### config.mk
export PLATFORM = ihp-sg13g2
export DESIGN_NAME = mult_share_arbiter
export DESIGN_NICKNAME = d
export VERILOG_FILES = /design/src/rtl/mult_share_arbiter.sv
export SDC_FILE = /design/constraint.sdc
export NUM_CORES = 1
export LEC_CHECK = 0
export BUFFER_PORTS_ARGS = -buffer_cell sg13g2_buf_1
export CORE_MARGIN = 24
export CORE_UTILIZATION = 50
export CTS_BUF_LIST = sg13g2_buf_2
export DETAILED_ROUTE_END_ITERATION = 8
export HOLD_SLACK_MARGIN = 0.05
export MAX_ROUTING_LAYER = Metal4
export PLACE_DENSITY = 0.89
export REMOVE_ABC_BUFFERS = 1
export SLEW_MARGIN = 20
export SYNTH_ARGS = -nofsm -noshare
export SYNTH_HDL_FRONTEND = slang
export SYNTH_SLANG_ARGS = --single-unit
### constraint.sdc
create_clock -name clk -period 1.64 [get_ports clk]
set_input_delay 0.082 -clock clk [delete_from_list [all_inputs] [get_ports clk]]
set_output_delay 0.082 -clock clk [all_outputs]
set_load 0.02 [all_outputs]
### src/rtl/mult_share_arbiter.sv
// Round-robin arbiter that time-shares one fixed-latency signed multiplier among
// NUM_REQ requesters and returns each product with its requester id.
module mult_share_arbiter #(
    parameter int NUM_REQ = 4,
    parameter int DATA_W  = 32,
    parameter int LATENCY = 8,
    parameter int ID_W    = $clog2(NUM_REQ)
) (
    input  logic                        clk,
    input  logic                        rst,
    input  logic [NUM_REQ-1:0]          req_valid,
    input  logic [NUM_REQ*DATA_W-1:0]   req_a,
    input  logic [NUM_REQ*DATA_W-1:0]   req_b,
    output logic [NUM_REQ-1:0]          req_ready,
    output logic [DATA_W-1:0]           mult_a,
    output logic [DATA_W-1:0]           mult_b,
    input  logic [2*DATA_W-1:0]         mult_result,
    output logic                        resp_valid,
    output logic [ID_W-1:0]             resp_id,
    output logic [2*DATA_W-1:0]         resp_data,
    input  logic                        resp_ready,
    output logic                        busy
);

    localparam int CNT_W = (LATENCY > 1) ? $clog2(LATENCY) : 1;
    localparam logic [CNT_W-1:0] CNT_INIT = CNT_W'(LATENCY - 1);

    typedef enum logic [1:0] {
        IDLE,
        WAIT,
        RESP
    } state_t;

    state_t            state;
    state_t            state_next;
    logic [ID_W-1:0]   rr_ptr;
    logic [ID_W-1:0]   grant_id;
    logic [CNT_W-1:0]  counter;
    logic              found;
    logic [ID_W-1:0]   winner;
    logic              accept;
    logic              capture;
    logic              handshake;
    int                idx;

    // First valid requester at or above rr_ptr, wrapping around.
    always_comb begin
        found  = 1'b0;
        winner = '0;
        idx    = 0;
        for (int k = 0; k < NUM_REQ; k++) begin
            idx = (int'(rr_ptr) + k) % NUM_REQ;
            if (!found && req_valid[ID_W'(idx)]) begin
                found  = 1'b1;
                winner = ID_W'(idx);
            end
        end
    end

    always_ff @(posedge clk) begin
        if (rst) begin
            state <= IDLE;
        end else begin
            state <= state_next;
        end
    end

    always_comb begin
        state_next = state;
        req_ready  = '0;
        accept     = 1'b0;
        capture    = 1'b0;
        handshake  = 1'b0;
        case (state)
            IDLE: begin
                if (found && !rst) begin
                    req_ready[winner] = 1'b1;
                    accept            = 1'b1;
                    state_next        = WAIT;
                end
            end
            WAIT: begin
                if (counter == '0) begin
                    capture    = 1'b1;
                    state_next = RESP;
                end
            end
            RESP: begin
                if (resp_ready) begin
                    handshake  = 1'b1;
                    state_next = IDLE;
                end
            end
            default: state_next = IDLE;
        endcase
    end

    // Operands stay parked on the multiplier between transactions so its inputs never toggle idly.
    always_ff @(posedge clk) begin
        if (rst) begin
            rr_ptr     <= '0;
            grant_id   <= '0;
            counter    <= '0;
            mult_a     <= '0;
            mult_b     <= '0;
            resp_valid <= 1'b0;
            resp_id    <= '0;
            resp_data  <= '0;
        end else begin
            if (accept) begin
                mult_a   <= req_a[int'(winner)*DATA_W +: DATA_W];
                mult_b   <= req_b[int'(winner)*DATA_W +: DATA_W];
                grant_id <= winner;
                counter  <= CNT_INIT;
            end else if (state == WAIT && counter != '0) begin
                counter <= counter - 1'b1;
            end
            if (capture) begin
                resp_data  <= mult_result;
                resp_id    <= grant_id;
                resp_valid <= 1'b1;
            end
            // Pointer moves only on completion, so the finished requester drops to lowest priority.
            if (handshake) begin
                resp_valid <= 1'b0;
                rr_ptr     <= (grant_id == ID_W'(NUM_REQ - 1)) ? '0 : grant_id + 1'b1;
            end
        end
    end

    assign busy = (state != IDLE);

endmodule
==> results of run 1 <==
## timing repair
action	in CTS	in global routing
setup buffers	17	20
endpoints found under the setup margin	5	104
gates resized for setup	33	59
hold buffers	322	1
pin swaps	6	26
hold endpoints to repair	132	1
## kinds of logic (layout without fill, tap and decap cells)
kind of cell	Yosys count	count (layout)
simple gates	428	428
compound gates	341	341
flops	140	140
buf+inv	130	1082
other cells	1	143
xor+xnor	1	1
## power by group through the flow
stage | logic (W) | clock network [W] | registers [W]
2_1_floorplan | 0.000973 | 0 | 0.00530
3_3_place_gp | 0.00154 | 0 | 0.00516
3_5_place_dp | 0.00158 | 0 | 0.00517
4_1_cts | 0.00209 | 0.00151 | 0.00509
5_1_grt | 0.00255 | 0.00176 | 0.00513
6_report | 0.00248 | 0.00166 | 0.00513
## critical path, cell delays in order (launching register included)
cell and delay [ps]:
dfrbpq_2 210, nand2b_2 120, a21oi_2 120, buf_8 110
buf_8 80, buf_2 140, buf_2 180, o21ai_1 130
a221oi_1 360, or3_1 180
## stage by stage
| stage | cell area (µm²) | setup TNS (ps) | instances | total power [W] | hold slack [ps] |
|---|---|---|---|---|---|
| finish | 27500 | -269 | 2135 | 0.00927 | 152 |
| global route | 27500 | -1140 | 2134 | 0.00944 | 107 |
| CTS | 27100 | -26.9 | 2115 | 0.00869 | 79.7 |
| detailed placement | 21000 | 0 | 1715 | 0.00675 | 253 |
| global placement | 21000 | 0 | 1714 | 0.00670 | 248 |
| floorplan | 15900 | -467630 | 1055 | 0.00627 | 135 |
## worst min path at each step
stage | end | depth (start not counted) | start | slack (ps)
after global routing | counter[0] | 4 | req_valid[2] | 110
final | counter[0] | 4 | req_valid[2] | 150
after floorplan | counter[0] | 1 | rst | 130
after CTS | grant_id[0] | 5 | req_valid[3] | 80
after detailed placement | resp_data[36] | 3 | mult_result[36] | 250
after global placement | resp_data[61] | 3 | mult_result[61] | 250
## synthesized netlist by cell type (all sizes together)
library cell	n	area [µm²]
dfrbpq	140	6860
buf	125	1660
xnor2	1	14.5
nor2	11	83.5
nand3	1	9.07
a221oi	66	958
or4	1	14.5
nor3	5	45.4
inv	5	27.2
nand3b	128	1630
a21o	2	25.4
o21ai	129	1170
and2	65	590
nand2	139	1010
nor4	1	21.8
or2	4	36.3
tiehi	1	7.26
a21oi	144	1530
nand2b	5	45.4
or3	65	826
nor2b	3	30.8
## layout make-up
| type | instances | area [µm²] | area share |
|---|---|---|---|
| flip-flops and latches | 140 | 6860 | 0.249 |
| clock buffers | 49 | 445 | 0.0161 |
| multi-input cells | 770 | 8080 | 0.294 |
| clock inverters | 12 | 65.3 | 0.00237 |
| diodes | 3 | 16.3 | 0.000593 |
| tie cells | 140 | 1020 | 0.0369 |
| inverters | 5 | 29.0 | 0.00105 |
| repair buffers | 1016 | 11000 | 0.400 |
## cells in the final DEF, fill, tap and decap left out, types with 43 or more instances in the layout
cell and n:
buf_2 97, nand3b_1 128, dlygate4sd3_1 323, nand2_1 137, or3_1 65, a21oi_1 101, o21ai_1 129, a21oi_2 43
tiehi 140, buf_1 601, and2_1 65, a221oi_1 66, dfrbpq_1 138
## state kept, by name (all words and copies together) (netlist names)
register / flops
state: 2
resp_data: 64
mult_a: 32
grant_id: 2
counter: 3
resp_valid: 1
mult_b: 32
rr_ptr: 2
resp_id: 2
## layer usage
metal | routed length [µm] | track usage | part of all wire | up-vias
Metal1 | - | - | - | 5869
Metal2 | 33100 | 0.451 | 0.37 | 7087
Metal3 | 38200 | 0.303 | 0.43 | 2454
Metal4 | 17900 | 0.0693 | 0.20 | 0
Metal5 | 0 | - | 0 | -
==> metrics, run 1 <==
DP HPWL=45.9 mm; Syn Area/Cell=15.9 µm²; CTS buffer count=49; clock latency on the worst-skew pair=470 ps; PortBufs=462; Max rail drop VDD=6220 µV; Final Hold Vio Count=0; GRT Total Usage=0.277; Power Density=337 nW/µm²; via density per instance=7.22; DRC viols=0; sw frac=0.278; Reg clk slew, reported paths=90 ps; CTS Sinks=140; nets@finish=2,449; gpl congestion=0.828; Final setup viols=9; Critical Path Source=rr_ptr[0]; initial antenna violation count=2; CP endpoint=mult_b[29]; maxcap violations=0; Worst Reg2Reg Path Length in Cells=9; number of global-route vias before repair=14,000; flops & latches, synth=140; period utilisation layout=1.05; library cells used by synthesis=29; Area Growth Syn to Fin=66.0%; Simple-Gate Fraction of Synth Area=0.262; n_taps=0; synthesized instance count=1,041; grt total ovfl=0; WL final=89.2 mm; reg2reg setup slack=-90 ps; Setup WS pre-CTS=32.6 ps; 1st-iter DRT viols=2,598; xor/xnor cell area share of the yosys netlist=0.000875; post-synthesis mux area share=0; status=finished with violations; Initial Utilization=0.513; Int Pwr=0.00670 W; Fillers=919; Critical Path RT=2000 ps; Die W=230 µm; die height=230 µm; P_sw=0.00257 W; Vias=15,400; Core Footprint=32,300 µm²; routed len/inst=41.8 µm; Final Core Density=0.852; I/O pin total=463; failing checks=fanout limit, setup timing; min cycle time layout=1730 ps; max-fanout violation count=1; part of the power in combinational logic=0.267; Slew @ Worst Pin=380 ps; CTS root buf=buf_2; post-route ant nets=0; Critical Path Sink Type=flip-flop; crit path launch type=flip-flop; Crit Path Max Fanout=8; post-synthesis compound-gate area fraction=0.222; Slew Viols, Final=0; largest net degree at the start of global routing=17; Die Area=53,000 µm²; Warnings, synthesis=1; Rel. slew slack=0.849; drt pass-1 iters=7; Worst Path Class, Setup=flip-flop to flip-flop; clock skew=45.6 ps; WP data arrival=2080 ps; Pleak=605 nW; Seq pwr share=0.554; CTS HTree Levels=5; CTS tree=done; Critical R2R Capture=mult_b[29]; proportion of layout cells with a drive suffix above 1=0.0933; cell area after technology mapping=16,600 µm²; sequential area share after synthesis=0.413; PnR worst setup slack=-85.1 ps; worst min-delay path class=input port to flip-flop; Fmax achieved=580 MHz; RSZ-0062 raised after global routing=true; main combinational cell family by area after synthesis=simple AND/OR/NAND/NOR gates; first-pass GRT wire length=116 mm; Max Root-Sink Buffers=3; Clk pwr share=0.179; R2R Path Start=rr_ptr[0]; row count=47
Note: power is estimated with default switching activity, not from simulation.
==> run 2: changes to the inputs <==
Clock period 1.64 ns to 2.05 ns, I/O delays scaled along.
==> metrics, run 2 (synthesis results as in run 1) <==
Slew Viols, Final=0 (unchanged); Vias=14,600 (was 15,400); via density per instance=6.93 (was 7.22); Critical Path Source=rr_ptr[0] (unchanged); R2R Path Start=rr_ptr[0] (unchanged); Post-DP Area=20,900 µm² (was 21,000 µm²); largest net degree at the start of global routing=17 (unchanged); Max Root-Sink Buffers=3 (unchanged); grt total ovfl=0 (unchanged); TNS Setup=-178 ps (was -269 ps); min cycle time layout=2130 ps (was 1730 ps); die height=230 µm (unchanged); Worst Path Class, Setup=flip-flop to flip-flop (unchanged); nets@finish=2,420 (was 2,449); part of the power in combinational logic=0.255 (was 0.267); Crit Path Max Fanout=8 (unchanged); 1st-iter DRT viols=2,141 (was 2,598); clock latency on the worst-skew pair=450 ps (was 470 ps); biggest regs=resp_data x64, mult_a x32, mult_b x32 (unchanged); Power Density=270 nW/µm² (was 337 nW/µm²); maxcap violations=0 (unchanged); reg2reg setup slack=-80 ps (was -90 ps); most frequent cells in the layout=buf_1, dlygate4sd3_1, tiehi (unchanged); Critical Path RT=2390 ps (was 2000 ps); Clk pwr share=0.178 (was 0.179); post-route ant nets=0 (unchanged); Critical Path Sink Type=flip-flop (unchanged); Max rail drop VDD=5820 µV (was 6220 µV); proportion of layout cells with a drive suffix above 1=0.0751 (was 0.0933); worst min-delay path class=input port to flip-flop (unchanged); Pleak=634 nW (was 605 nW); antenna diode count=0 (was 3); most common cell after layout, fill and taps aside=buf_1 (unchanged); Largest Register=resp_data (unchanged); CTS buffer count=49 (unchanged); initial antenna violation count=0 (was 2); Setup WS pre-CTS=296 ps (was 32.6 ps); failing checks=fanout limit, setup timing (unchanged); Final setup viols=3 (was 9); Tot Pwr=0.00722 W (was 0.00927 W); max FFs per register=64 (unchanged); WL final=80.8 mm (was 89.2 mm); P_sw=0.00193 W (was 0.00257 W); CTS HTree Levels=5 (unchanged); Fmax achieved=469 MHz (was 580 MHz); PortBufs=462 (unchanged); Die Area=53,000 µm² (unchanged); CTS root buf=buf_2 (unchanged); max-fanout violation count=1 (unchanged); sw frac=0.268 (was 0.278); Worst Reg2Reg Path Length in Cells=9 (unchanged); Core Footprint=32,300 µm² (unchanged); Seq pwr share=0.568 (was 0.554); clock skew=31.0 ps (was 45.6 ps); Die W=230 µm (unchanged); Initial Utilization=0.513 (unchanged); Reg clk slew, reported paths=70 ps (was 90 ps); crit path launch type=flip-flop (unchanged); number of global-route vias before repair=13,500 (was 14,000); Area Growth Syn to Fin=61.4% (was 66.0%); Final Hold Slack=116 ps (was 152 ps); drt pass-1 iters=6 (was 7); Final Hold Vio Count=0 (unchanged); status=finished with violations (unchanged); Int Pwr=0.00529 W (was 0.00670 W); CTS Sinks=140 (unchanged); Slew @ Worst Pin=477 ps (was 380 ps); routed len/inst=38.4 µm (was 41.8 µm); WP data arrival=2470 ps (was 2080 ps); I/O pin total=463 (unchanged); PnR worst setup slack=-82.4 ps (was -85.1 ps); fin area=26,800 µm² (was 27,500 µm²); Rel. slew slack=0.810 (was 0.849); DRC viols=0 (unchanged); gpl congestion=0.818 (was 0.828); GRT Total Usage=0.258 (was 0.277); n_taps=0 (unchanged); period utilisation layout=1.04 (was 1.05); first-pass GRT wire length=109 mm (was 116 mm); Critical R2R Capture=mult_b[22] (was mult_b[29]); DP HPWL=45.4 mm (was 45.9 mm); CTS tree=done (unchanged); row count=47 (unchanged); CP endpoint=mult_b[22] (was mult_b[29])
[run 2: changes by cell type in the layout (fill, tap and decap cells not counted), sizes merged]
cell / previous run / this run
buf: 742 / 713
antennanp: 3 / 0
[run 2: final cells by class]
| type | instances | area (µm²) |
|---|---|---|
| Fill cell | 961 | 5540 |
| Clock buffer | 49 | 445 |
| Clock inverter | 12 | 65.3 |
| Tie cell | 140 | 1020 |
| Timing Repair Buffer | 987 | 10300 |
| Multi-Input combinational cell | 770 | 8050 |
| Sequential cell | 140 | 6860 |
| Inverter | 5 | 27.2 |
[run 2: power by group through the flow]
stage | combinational [W] | clock (W) | sequential (W)
6_report | 0.00184 | 0.00128 | 0.00410
5_1_grt | 0.00190 | 0.00139 | 0.00410
4_1_cts | 0.00161 | 0.00119 | 0.00407
3_5_place_dp | 0.00125 | 0 | 0.00413
3_3_place_gp | 0.00122 | 0 | 0.00412
2_1_floorplan | 0.000779 | 0 | 0.00424
[run 2: how the worst min path moves through the flow]
stage / endpoint / from / cells past startpoint / slack [ps]
2_1_floorplan: counter[0] / rst / 1 / 160
3_3_place_gp: resp_data[28] / mult_result[28] / 3 / 270
3_5_place_dp: resp_data[31] / mult_result[31] / 3 / 280
4_1_cts: grant_id[0] / req_valid[3] / 5 / 110
5_1_grt: grant_id[0] / req_valid[3] / 5 / 100
6_report: grant_id[0] / req_valid[3] / 5 / 120
[run 2: per-layer routing]
| metal | vias up | wire length [µm] | GRT usage |
|---|---|---|---|
| Metal5 | - | 0 | - |
| Metal4 | 0 | 14400 | 0.0505 |
| Metal3 | 1924 | 34700 | 0.280 |
| Metal2 | 6835 | 31700 | 0.437 |
| Metal1 | 5816 | - | - |
[run 2: critical path: stages (launching register included)]
cell and delay [ps]:
dfrbpq_1 220, nand2b_1 130, a21oi_2 130, buf_4 160, buf_1 180, buf_1 210
o21ai_1 130, a221oi_1 300, dlygate4sd3_1 470, or3_1 100
[run 2: timing repair]
action / in CTS / in global routing
setup buffers: 2 / 8
setup endpoints to repair: 3 / 65
gates resized for setup: 0 / 29
endpoints found under the hold margin: 132 / 0
pin swaps: 1 / 3
hold buffers: 323 / 0
[run 2: through the flow]
stage,std cells,util
floorplan,1055,-
global placement,1709,0.645
detailed placement,1709,0.645
CTS,2095,0.825
global route,2103,0.829
finish,2103,0.829
==> run 3: changes to the inputs <==
Settings changed: CTS_BUF_LIST sg13g2_buf_2 to sg13g2_buf_8.
==> metrics, run 3 (synthesis results as in run 1) <==
failing checks=fanout limit (was fanout limit, setup timing); WL final=59.4 mm (was 80.8 mm); Core Footprint=32,300 µm² (unchanged); Area Growth Syn to Fin=39.5% (was 61.4%); period utilisation layout=0.882 (was 1.04); maxcap violations=0 (unchanged); worst min-delay path class=input port to flip-flop (unchanged); PortBufs=462 (unchanged); Largest Register=resp_data (unchanged); initial antenna violation count=0 (unchanged); 1st-iter DRT viols=1,097 (was 2,141); Pleak=734 nW (was 634 nW); hold path cells=4 (was 5); Final Hold Vio Count=0 (unchanged); biggest regs=resp_data x64, mult_a x32, mult_b x32 (unchanged); grt total ovfl=0 (unchanged); Worst Reg2Reg Path Length in Cells=7 (was 9); Worst Path Class, Setup=flip-flop to output pin (was flip-flop to flip-flop); gpl congestion=0.818 (unchanged); clock skew=9.27 ps (was 31.0 ps); n_taps=0 (unchanged); largest net degree at the start of global routing=17 (unchanged); antenna diode count=0 (unchanged); Final setup viols=0 (was 3); die height=230 µm (unchanged); proportion of layout cells with a drive suffix above 1=0.0724 (was 0.0751); Rel. slew slack=0.811 (was 0.810); WP data arrival=1710 ps (was 2470 ps); PnR worst setup slack=241 ps (was -82.4 ps); Slew @ Worst Pin=475 ps (was 477 ps); Vias=11,400 (was 14,600); I/O pin total=463 (unchanged); Fmax achieved=553 MHz (was 469 MHz); CTS buffer count=49 (unchanged); placed insts=1,709 (unchanged); Fillers=1,442 (was 961); most common cell after layout, fill and taps aside=buf_1 (unchanged); status=finished with violations (unchanged); Power Density=355 nW/µm² (was 270 nW/µm²); clock latency on the worst-skew pair=300 ps (was 450 ps); row count=47 (unchanged); register area=6860 µm² (about the same); crit path launch type=flip-flop (unchanged); post-route ant nets=0 (unchanged); CTS root buf=buf_8 (was buf_2); CTS tree=done (unchanged); drt pass-1 iters=5 (was 6); Max rail drop VDD=6230 µV (was 5820 µV); Reg clk slew, reported paths=30 ps (was 70 ps); Critical Path Sink Type=output pin (was flip-flop); Tot Pwr=0.00821 W (was 0.00722 W); DP HPWL=45.4 mm (unchanged); via density per instance=6.18 (was 6.93); GRT Total Usage=0.200 (was 0.258); Die Area=53,000 µm² (unchanged); number of global-route vias before repair=11,200 (was 13,500); CTS HTree Levels=5 (unchanged); routed len/inst=32.3 µm (was 38.4 µm); max-fanout violation count=1 (unchanged); Max Root-Sink Buffers=3 (unchanged); most frequent cells in the layout=buf_1, dfrbpq_1, tiehi (was buf_1, dlygate4sd3_1, tiehi); max FFs per register=64 (unchanged); final cell count without fillers=1,838 (was 2,103); cts repair resizes=0 (unchanged); Crit Path Max Fanout=8 (unchanged); Setup WS pre-CTS=296 ps (unchanged); Die W=230 µm (unchanged); Initial Utilization=0.513 (unchanged); Critical Path RT=1950 ps (was 2390 ps); CTS Sinks=140 (unchanged); Slew Viols, Final=0 (unchanged); DRC viols=0 (unchanged); Multi-input gate area=8040 µm² (was 8050 µm²); first-pass GRT wire length=85.0 mm (was 109 mm); nets@finish=2,155 (was 2,420); RSZ-0062 raised after global routing=false; min cycle time layout=1810 ps (was 2130 ps)
[run 3: cell types whose count changed in the layout (fill, tap and decap cells not counted), sizes merged]
cell,before,now
dlygate4sd3,323,65
buf,713,706
[run 3: worst paths after layout]
path,slack [ps],end,from
max reg2reg,320,resp_data[3],state[1]
min,120,mult_a[1],req_a[65]
min reg2reg,300,resp_id[0],resp_id[0]
max,240,req_ready[1],state[0]
[run 3: critical path, stage by stage, from the launching register on]
cell      delay (ps)
dfrbpq_1         180
or2_1            130
or3_1            280
or4_1            350
buf_1            230
nor2_1            90
buf_1            140
[run 3: cell type report]
type                    instances  area share
flip-flops and latches        140       0.296
repair buffers                722       0.259
tie cells                     140      0.0439
clock buffers                  49      0.0499
multi-input cells             770       0.347
inverters                       5     0.00118
clock inverters                12     0.00282
[run 3: per-layer routing]
| layer | GRT usage | routed length (µm) | vias to the layer above |
|---|---|---|---|
| Metal1 | - | - | 5289 |
| Metal2 | 0.350 | 27500 | 5403 |
| Metal3 | 0.230 | 27600 | 669 |
| Metal4 | 0.0108 | 4170 | 0 |
| Metal5 | - | 0 | - |
[run 3: report_power, final]
group	internal (W)	switching, W	total, W
clock network	0.00176	0.000953	0.00272
registers	0.00402	0.0000918	0.00411
logic	0.000550	0.000833	0.00138
total	0.00633	0.00188	0.00821
[run 3: what timing repair did]
| action | CTS | global route |
|---|---|---|
| setup endpoints to repair | 0 | 2 |
| hold endpoints to repair | 65 | 0 |
| hold buffers | 65 | 0 |
| setup buffers | 0 | 3 |
[run 3: stage by stage]
step	utilization	cell area [µm²]	TNS [ps]	hold WS, ps
floorplan	-	15900	-412260	155
global placement	0.645	20900	0	270
detailed placement	0.645	20900	0	276
CTS	0.716	23100	0	97.2
global route	0.716	23200	0	100
finish	0.716	23200	0	118
